**src/rtl/sync_trigger_fsm.sv**
```systemverilog
// Multi-channel synchronization trigger FSM: armed start, fast-gate shot counting, delayed trigger pulses.
// Optional input debounce filter enabled by defining SYNC_TRIG_DEBOUNCE_EN.
module sync_trigger_fsm #(
   parameter int CHANNELS        = 4,
   parameter int DELAY_CYCLES    = 400_000,
   parameter int PULSE_CYCLES    = 20_000,
   parameter int SHOT_W          = 8,
   parameter int DEBOUNCE_CYCLES = 16
) (
   input  logic                clock,
   input  logic                reset,
   input  logic                start_signal,
   input  logic                fg_signal,
   input  logic [CHANNELS-1:0] channel_enable,
   input  logic [CHANNELS-1:0] detector_ready,
   input  logic [SHOT_W-1:0]   shot_count,
   output logic [CHANNELS-1:0] detector_trigger,
   output logic                busy,
   output logic [SHOT_W-1:0]   shots_done,
   output logic                missed,
   output logic                done,
   output logic [1:0]          fsm_state_o
);

   localparam int MAX_CYC = (DELAY_CYCLES > PULSE_CYCLES) ? DELAY_CYCLES : PULSE_CYCLES;
   localparam int CNT_W   = $clog2(MAX_CYC + 1);
   localparam logic [CNT_W-1:0]  DELAY_LAST = CNT_W'(DELAY_CYCLES - 1);
   localparam logic [CNT_W-1:0]  PULSE_LAST = CNT_W'(PULSE_CYCLES - 1);
   localparam logic [SHOT_W-1:0] SHOT_MAX   = '1;

   localparam logic [1:0] ST_IDLE  = 2'd0;
   localparam logic [1:0] ST_ARMED = 2'd1;
   localparam logic [1:0] ST_DELAY = 2'd2;
   localparam logic [1:0] ST_FIRE  = 2'd3;

   // Bit 0 carries start, bit 1 carries fast gate through the whole input path.
   logic [1:0] sync1_q, sync2_q;
   logic [1:0] clean;
   logic [1:0] clean_prev_q;
   logic [1:0] edges;

   always_ff @(posedge clock or posedge reset) begin
      if (reset) begin
         sync1_q <= 2'b00;
         sync2_q <= 2'b00;
      end else begin
         sync1_q <= {fg_signal, start_signal};
         sync2_q <= sync1_q;
      end
   end

`ifdef SYNC_TRIG_DEBOUNCE_EN
   localparam int DB_W = $clog2(DEBOUNCE_CYCLES + 1);
   localparam logic [DB_W-1:0] DB_LAST = DB_W'(DEBOUNCE_CYCLES - 1);

   logic [DB_W-1:0] db_cnt_q [2];
   logic [1:0]      filt_q;

   // The filtered level follows the raw level only after DEBOUNCE_CYCLES stable cycles.
   always_ff @(posedge clock or posedge reset) begin
      if (reset) begin
         filt_q      <= 2'b00;
         db_cnt_q[0] <= '0;
         db_cnt_q[1] <= '0;
      end else begin
         for (int i = 0; i < 2; i++) begin
            if (sync2_q[i] == filt_q[i]) begin
               db_cnt_q[i] <= '0;
            end else if (db_cnt_q[i] == DB_LAST) begin
               filt_q[i]   <= sync2_q[i];
               db_cnt_q[i] <= '0;
            end else begin
               db_cnt_q[i] <= db_cnt_q[i] + DB_W'(1);
            end
         end
      end
   end

   assign clean = filt_q;
`else
   assign clean = sync2_q;
`endif

   always_ff @(posedge clock or posedge reset) begin
      if (reset) clean_prev_q <= 2'b00;
      else       clean_prev_q <= clean;
   end

   assign edges = clean & ~clean_prev_q;

   logic                start_edge, fg_edge, all_ready;
   logic [1:0]          state_q, state_d;
   logic [CNT_W-1:0]    cnt_q, cnt_d;
   logic [CHANNELS-1:0] mask_q, mask_d;
   logic [CHANNELS-1:0] trig_q, trig_d;
   logic [SHOT_W-1:0]   count_q, count_d;
   logic [SHOT_W-1:0]   shots_q, shots_d;
   logic                missed_q, missed_d;
   logic                done_q, done_d;

   assign start_edge = edges[0];
   assign fg_edge    = edges[1];
   // Disabled channels count as ready, so an all-zero mask never blocks a shot.
   assign all_ready  = &(detector_ready | ~mask_q);

   always_comb begin
      state_d  = state_q;
      cnt_d    = cnt_q;
      mask_d   = mask_q;
      trig_d   = trig_q;
      count_d  = count_q;
      shots_d  = shots_q;
      missed_d = 1'b0;
      done_d   = 1'b0;
      case (state_q)
         ST_IDLE: begin
            if (start_edge) begin
               state_d = ST_ARMED;
               mask_d  = channel_enable;
               count_d = (shot_count == '0) ? SHOT_W'(1) : shot_count;
               shots_d = '0;
            end
         end
         ST_ARMED: begin
            if (fg_edge) begin
               if (all_ready) begin
                  state_d = ST_DELAY;
                  cnt_d   = '0;
               end else begin
                  missed_d = 1'b1;
               end
            end
         end
         ST_DELAY: begin
            if (cnt_q == DELAY_LAST) begin
               state_d = ST_FIRE;
               cnt_d   = '0;
               trig_d  = mask_q;
            end else begin
               cnt_d = cnt_q + CNT_W'(1);
            end
         end
         ST_FIRE: begin
            if (cnt_q == PULSE_LAST) begin
               trig_d  = '0;
               cnt_d   = '0;
               shots_d = (shots_q == SHOT_MAX) ? shots_q : shots_q + SHOT_W'(1);
               if ({1'b0, shots_q} + (SHOT_W+1)'(1) == {1'b0, count_q}) begin
                  state_d = ST_IDLE;
                  done_d  = 1'b1;
               end else begin
                  state_d = ST_ARMED;
               end
            end else begin
               cnt_d = cnt_q + CNT_W'(1);
            end
         end
         default: state_d = ST_IDLE;
      endcase
   end

   always_ff @(posedge clock or posedge reset) begin
      if (reset) begin
         state_q  <= ST_IDLE;
         cnt_q    <= '0;
         mask_q   <= '0;
         trig_q   <= '0;
         count_q  <= '0;
         shots_q  <= '0;
         missed_q <= 1'b0;
         done_q   <= 1'b0;
      end else begin
         state_q  <= state_d;
         cnt_q    <= cnt_d;
         mask_q   <= mask_d;
         trig_q   <= trig_d;
         count_q  <= count_d;
         shots_q  <= shots_d;
         missed_q <= missed_d;
         done_q   <= done_d;
      end
   end

   assign detector_trigger = trig_q;
   assign busy             = (state_q != ST_IDLE);
   assign shots_done       = shots_q;
   assign missed           = missed_q;
   assign done             = done_q;
   assign fsm_state_o      = state_q;

endmodule

```
**config.mk**
```make
export PLATFORM = asap7
export DESIGN_NAME = sync_trigger_fsm
export DESIGN_NICKNAME = d
export VERILOG_FILES = /design/src/rtl/sync_trigger_fsm.sv
export SDC_FILE = /design/constraint.sdc
export NUM_CORES = 1
export LEC_CHECK = 0
export BUFFER_PORTS_ARGS = -buffer_cell BUFx4_ASAP7_75t_R
export CAP_MARGIN = 20
export CORE_MARGIN = 1.5
export CORE_UTILIZATION = 59
export CORNER = TC
export DETAILED_ROUTE_END_ITERATION = 7
export HOLD_SLACK_MARGIN = 3.0
export PLACE_DENSITY = 0.79
export REMOVE_ABC_BUFFERS = 1
export SYNTH_ARGS = -nofsm -noshare
export SYNTH_HDL_FRONTEND = slang
export SYNTH_SLANG_ARGS = --single-unit
```
**constraint.sdc**
```tcl
# times in ps, capacitances in fF
create_clock -name clock -period 430 [get_ports clock]
set_clock_uncertainty 15 [all_clocks]
set_input_delay 21.5 -clock clock [delete_from_list [all_inputs] [get_ports clock]]
set_output_delay 21.5 -clock clock [all_outputs]
set_load 2 [all_outputs]
```
# After elaboration in Yosys (flattened, before gate mapping)

Index checks and enable logic that the tools add are counted.

$add $sub $neg: 3
Equal/unequal tests: 13
Multiplexer cells: 26
Bitwise gates (word level): 4
Reductions and logical operators: 12

Operator list:

| kind                    | count |
|---|---|
| $mux W19                | 4 |
| $pmux W19 S3            | 1 |
| $mux W8                 | 4 |
| $add A19 B1 Y19 const B | 1 |
| $eq A19 B15 Y1 const B  | 1 |
| $eq A19 B19 Y1 const B  | 1 |
| $pmux W8 S2             | 1 |
| $ne A2 B2 Y1 const B    | 6 |
| $mux W2                 | 5 |
| $add A8 B1 Y9 const B   | 1 |
| $eq A9 B8 Y1            | 1 |
| $add A8 B1 Y8 const B   | 1 |
| $eq A8 B8 Y1 const B    | 1 |
| $logic_not A8 Y1        | 1 |
| $mux W4                 | 2 |
| $pmux W2 S4             | 1 |
| $pmux W4 S2             | 1 |
| $reduce_and A4 Y1       | 2 |
| $mux W1                 | 7 |
| $reduce_and A3 Y1       | 2 |
| $reduce_bool A2 Y1      | 3 |
| $reduce_and A5 Y1       | 1 |
| $eq A2 B2 Y1 const B    | 2 |
| $not A4 Y4              | 1 |
| 7 further kinds         | 7 |

Bits in registers: 53
Input port bits: 20
Logic and storage cells: 69

# Depth between registers and ports, before layout

Gate-level depths: netlist of run 1.

Word-level depth: 6
Depth in mapped cells: 9
Mapped depth without buffers: 6

# Worst setup path after synthesis of run 1

OpenSTA, ideal clock, no wires.

Kind: register -> register
Start: reg cnt_q[0]
End: reg cnt_q[12]
Setup time: 18.7 ps
Arrival time: 322.6 ps
Slack: 73.8 ps
Stages on the path, launching flop included: 10
Clock period less this slack: 356.2 ps
Cells stage by stage: DFFASRHQNx1 -> BUFx6f -> OR4x1 -> BUFx6f -> OR5x1 -> AO21x1 -> BUFx6f -> OR3x1 -> XOR2x2 -> AND2x4

Longest elaborated chain between the ends: 3

Ends and longest elaborated chain:

| element                                 | RTL line | text |
|---|---|---|
| start: declaration                      | 93       | `logic [CNT_W-1:0] cnt_q, cnt_d;` |
| start signal: assignment                | 174      | `cnt_q <= cnt_d;` |
| $add A19 B1 Y19 (tied with other cells) | 140, 155 |  |
| $mux W19, on equally long branches      | 144, 135 |  |
| $pmux W19 S3 (*)                        | 115      | `case (state_q)` |

Mark *: on every way between the ends. The rest lies on a longest branch, timed or not.
A chain may end at the register's enable or synchronous reset.

# Worst setup path after layout of run 1

Start: reg cnt_q[0]
End: reg cnt_q[15]

Same word-level chain as after synthesis.

==> run metrics, run 1 <==
post-synthesis instance total=280; Internal=0.263 mW; M4 Usage GRT=1.70%; M2 usage=16.4%; Clock H-tree levels=2; layer with the highest usage=M2; Via density=6.41; RSZ-0062 raised after global routing=false; setup_tns=0 ps; slew of the pin with the lowest slew margin=223 ps; Worst Path Buf+Inv=0; max_slew headroom=30.4%; pwr/cell area=7840 nW/µm²; final hold vios=0; Post-Syn Area=41.7 µm²; Seq/Total Area, Yosys=48.1%; f_max=2690 MHz; fill cell count=343; final-report max-slew violation count=0; Worst Setup Start Kind=flip-flop; FF-to-FF setup slack=58 ps; sequential share of power=44.4%; Final Setup Violations=0; status=completed; CTS Buf Count=5; final cycle utilization of the critical path=86.4%; Tmin final=372 ps; P_leak=39.0 nW; CTS root buffer=BUFx2; Avg Inst Size Synth=0.149 µm²; clock network power share=15.9%; Layout Nets=433; WL final=783 µm; max-cap violation count=0; clk buf depth=2; Top FF cell, synth=DFFASRHQNx1; combinational cell fraction of total power=39.7%; Port Buffers=36; post-detailed-route count of antenna-violating nets=0; gpl congestion=0.526; vias post-DR=3034; die footprint=130 µm²; clock sink total=53; post-CTS sizing=0; synth warn=1; vias in the first global route=2868; largest net degree at the start of global routing=54; First DRT Iteration DRCs=109; #FFs+latches synth=53; Initial Utilization=61.5%; ANT cells=0; Setup crit end kind=flip-flop; cell chain of the critical path=OR4x1 -> OR5x1 -> AO21x1 -> OR3x1 -> XOR2x2 -> AND2x4; CP Data Required Time=456 ps; worst-skew pair later-pin latency=57 ps; critical path class=flip-flop to flip-flop; core area=67.8 µm²; Die Wd=11.4 µm; final core utilization=77.7%; crit path max fanout=10; Avg WL per Cell=1.66 µm; total gr overflow=0; Max stage delay on crit path=91 ps; CP max stage cell=DFFASRHQNx1; asr flop ratio synth=100%; number of I/O pins=37; first-pass GRT wire length=1.30 mm; final hold slack=4.24 ps; Site Rows=30; distinct cell type count after synthesis=30; Worst EP arrival=398 ps; routing usage on M3=15.4%; Area Growth Syn to Fin=26.2%; Sw Ratio=36.4%; total power=0.413 mW; HPWL after detailed placement=554 µm; fraction of layout instances using a drive strength above 1=34.6%; drt pass-1 iters=4; gr usage total=7.27%; drc violations=0; Hold Path Class=input port to asynchronous set/reset pin; Max VDD drop=0.00245 V; Worst path top cell family by delay=simple AND/OR/NAND/NOR gates; net switching power=0.150 mW; Reg clk slew, reported paths=45 ps; Die H=11.4 µm; CTS tree=done
[cell usage in the layout, fill, tap and decap left out, types with 8 or more instances in the layout]
cell type and n:
AND2x2 8, AND3x1 14, AND4x1 11, AO21x1 19, BUFx2 50, BUFx4 36
DFFASRHQNx1 53, INVx1 32, NAND2x1 20, NOR2x1 12, OA21x2 16, OAI21x1 11
OR3x1 14, OR4x1 9, TIEHIx1 53
[cell type report]
type                    instances  area [µm²]  share of cell area [%]
clock inverters                 1      0.0729                   0.138
flip-flops and latches         53        20.1                    38.2
well taps                      60        1.75                    3.32
repair buffers                 85        7.30                    13.9
clock buffers                   6       0.569                    1.08
inverters                      33        1.46                    2.77
tie cells                      53        2.32                    4.40
multi-input cells             182        19.1                    36.3
[kinds of logic after synthesis]
family	after synthesis	synth area share (%)
XOR/XNOR	14	5.38
buffers and inverters	44	6.01
AND/OR/NAND/NOR	103	23.6
flip-flops	53	48.1
AO/OA/AOI/OAI	65	16.8
other	1	0.105
[metal layers]
layer	vias to the layer above	wire length [µm]
M1	1175	-
M2	1644	275
M3	184	413
M4	31	68
M5	0	25
M6	0	0
M7	-	0
[per-stage QoR]
step / cells / setup WS [ps] / area [µm²]
4_1_cts: 468 / 58.5 / 52.3
6_report: 473 / 58.4 / 52.6
2_1_floorplan: 321 / 58.5 / 42.9
3_3_place_gp: 421 / 72.0 / 48.7
5_1_grt: 473 / 48.4 / 52.6
3_5_place_dp: 421 / 68.2 / 48.7
[power groups by stage]
| stage | registers, mW | clock network, mW | logic (mW) |
|---|---|---|---|
| 5_1_grt | 0.185 | 0.0703 | 0.172 |
| 3_5_place_dp | 0.187 | 0 | 0.148 |
| 6_report | 0.183 | 0.0656 | 0.164 |
| 2_1_floorplan | 0.186 | 0 | 0.120 |
| 3_3_place_gp | 0.186 | 0 | 0.146 |
| 4_1_cts | 0.183 | 0.0669 | 0.162 |
[sequential cells by signal (all words and copies together) (netlist names)]
name / flops
cnt_q: 19
sync1_q: 2
detector_trigger: 4
fsm_state_o: 2
count_q: 8
missed: 1
done: 1
mask_q: 4
shots_done: 8
clean_prev_q: 2
clean: 2
[Yosys cell counts, drive strengths merged, types with 6 or more instances]
cell        n  area share (%)
INV        33             3.5
OA21       16             3.9
OR4         9             2.2
AND2       10             2.4
BUF        11             2.6
NOR2       12             2.5
AND4       11             2.7
OAI21      11             3.1
OAI22       6             2.1
NAND2      20             4.2
XOR2        7             2.7
AO21       19             4.0
OR3        14             2.9
AND3       14             2.9
XNOR2       7             2.7
DFFASRHQN  53              48
[final timing paths]
path	from	endpoint	cells past startpoint
max in group asynchronous	reset	cnt_q[8]	2
min in group clock	shot_count[6]	count_q[6]	4
worst min register to register	sync1_q[1]	clean[1]	1
worst max-delay path	cnt_q[0]	cnt_q[15]	6
worst max register to register	cnt_q[0]	cnt_q[15]	6
worst min-delay path	reset	cnt_q[14]	2
[timing repair]
item,in CTS,in global routing
setup buffers,0,0
endpoints found under the setup margin,0,0
hold endpoints to repair,16,5
hold buffers,40,5
Note: power is estimated with default switching activity, not from simulation.
==> run 2, diff against run 1 <==
--- a/config.mk
+++ b/config.mk
@@ -12,6 +12,7 @@
 export CORNER = TC
 export DETAILED_ROUTE_END_ITERATION = 7
 export HOLD_SLACK_MARGIN = 3.0
+export MAX_ROUTING_LAYER = M5
 export PLACE_DENSITY = 0.79
 export REMOVE_ABC_BUFFERS = 1
 export SYNTH_ARGS = -nofsm -noshare
==> run 2 against run 1 <==
  * Critical path depth stayed put
  * Cell area is 0.14% lower
  * Non-clock buffer count is 1 lower
  * First-iteration DRC count is 34% lower
  * Flip-flop and latch count stayed put
  * Largest cell class unchanged
  * Largest power group unchanged
==> run metrics, run 2 (synthesis gave the netlist of run 1 again) <==
RSZ-0062 raised after global routing=false; First DRT Iteration DRCs=72; max_slew headroom=30.5%; CP max stage cell=DFFASRHQNx1; vias in the first global route=2860; critical path class=flip-flop to flip-flop; Die H=11.4 µm; gpl congestion=0.559; core area=67.8 µm²; CTS root buffer=BUFx2; Clock H-tree levels=2; P_leak=38.9 nW; status=completed; Port Buffers=36; CTS tree=done; non-filler instance count after layout=472; Via density=6.53; Hold Path Class=input port to asynchronous set/reset pin; post-detailed-route count of antenna-violating nets=0; Worst Setup Start Kind=flip-flop; multi-input gate area in the final layout=19.1 µm²; clock network power share=15.9%; vias post-DR=3084; largest net degree at the start of global routing=54; setup_tns=0 ps; fraction of layout instances using a drive strength above 1=34.5%; crit path max fanout=10; f_max=2690 MHz; first-pass GRT wire length=1.31 mm; gr usage total=9.60%; Tmin final=372 ps; Sw Ratio=36.5%; slew of the pin with the lowest slew margin=222 ps; cell chain of the critical path=OR4x1 -> OR5x1 -> AO21x1 -> OR3x1 -> XOR2x2 -> AND2x4; Reg clk slew, reported paths=46 ps; FF/Latch Area=20.1 µm²; Max stage delay on crit path=90 ps; max-cap violation count=0; die footprint=130 µm²; placed instance area=48.7 µm²; combinational cell fraction of total power=39.7%; Internal=0.262 mW; clock sink total=53; Die Wd=11.4 µm; total gr overflow=0; fill cell count=343; Layout Nets=432; worst-skew pair later-pin latency=58 ps; Worst EP arrival=398 ps; Avg WL per Cell=1.65 µm; final hold vios=0; drc violations=0; most frequent cells in the layout=53 x DFFASRHQNx1, 53 x TIEHIx1, 49 x BUFx2, 36 x BUFx4, 32 x INVx1; final core utilization=77.5%; CP Data Required Time=456 ps; Initial Utilization=61.5%; HPWL after detailed placement=556 µm; number of I/O pins=37; setup bufs post-CTS=0; Area Growth Syn to Fin=26.0%; Most flops, register=cnt_q; final-report max-slew violation count=0; Setup crit end kind=flip-flop; sequential share of power=44.4%; Site Rows=30; pwr/cell area=7860 nW/µm²; Final Cell Area=52.6 µm²; dpl cells=421; Final Setup Violations=0; net switching power=0.151 mW; clk buf depth=2; final cycle utilization of the critical path=86.6%; Max VDD drop=0.00218 V; max reg flops=19; ANT cells=0; drt pass-1 iters=4; WL final=780 µm; CTS Buf Count=5
==> run 2: final timing paths <==
path / from / endpoint / slack, ps / cells after the start
min: reset / cnt_q[14] / 4 / 2
min in group clock: shot_count[6] / count_q[6] / 6 / 4
max: cnt_q[0] / cnt_q[15] / 58 / 6
max in group asynchronous: reset / count_q[6] / 353 / 2
max reg2reg: cnt_q[0] / cnt_q[15] / 58 / 6
min reg2reg: sync1_q[1] / clean[1] / 24 / 1
==> run 2: timing repair <==
| action | in CTS | in global routing |
|---|---|---|
| resized for setup | 0 | 0 |
| hold buffers | 40 | 4 |
| hold endpoints to repair | 16 | 4 |
| endpoints found under the setup margin | 0 | 0 |
==> run 2: layer usage <==
layer / up-vias / global-route usage, % / part of all wire (%) / wire [µm]
M4: 32 / 1.79 / 7.9 / 62
M6: 0 / - / 0 / 0
M2: 1695 / 16.8 / 37 / 288
M7: - / - / 0 / 0
M1: 1173 / - / - / -
M3: 184 / 15.4 / 52 / 405
M5: 0 / 1.82 / 2.9 / 23
==> run 2: metrics by stage <==
step           power [mW]  hold WS (ps)  worst slack [ps]
2_1_floorplan       0.306         -3.88              58.5
3_3_place_gp        0.333          19.0              72.0
3_5_place_dp        0.335          19.1              68.2
4_1_cts             0.411          3.44              58.6
5_1_grt             0.428          4.24              49.0
6_report            0.413          4.23              57.6
==> run 2: area by class of cell <==
cell class                      instances  area share (%)
Clock buffer                            6            1.08
Clock inverter                          1           0.139
Inverter                               33            2.77
Multi-Input combinational cell        182            36.3
Sequential cell                        53            38.2
Tap cell                               60            3.33
Tie cell                               53            4.41
Timing Repair Buffer                   84            13.8
==> run 2: power by group through the flow <==
| stage | Sequential (mW) | Combinational, mW | Clock [mW] |
|---|---|---|---|
| finish | 0.183 | 0.164 | 0.0656 |
| global route | 0.185 | 0.172 | 0.0702 |
| CTS | 0.183 | 0.162 | 0.0668 |
| detailed placement | 0.187 | 0.148 | 0 |
| global placement | 0.186 | 0.146 | 0 |
| floorplan | 0.186 | 0.120 | 0 |
==> run 2: critical path, delay by kind of cell, from the launching register on <==
kind                      cells  cell delay [ps]
and+or+nand+nor               4              161
AOI/OAI and AO/OA             1               49
xor gates and xnor gates      1               39
DFF                           1               90
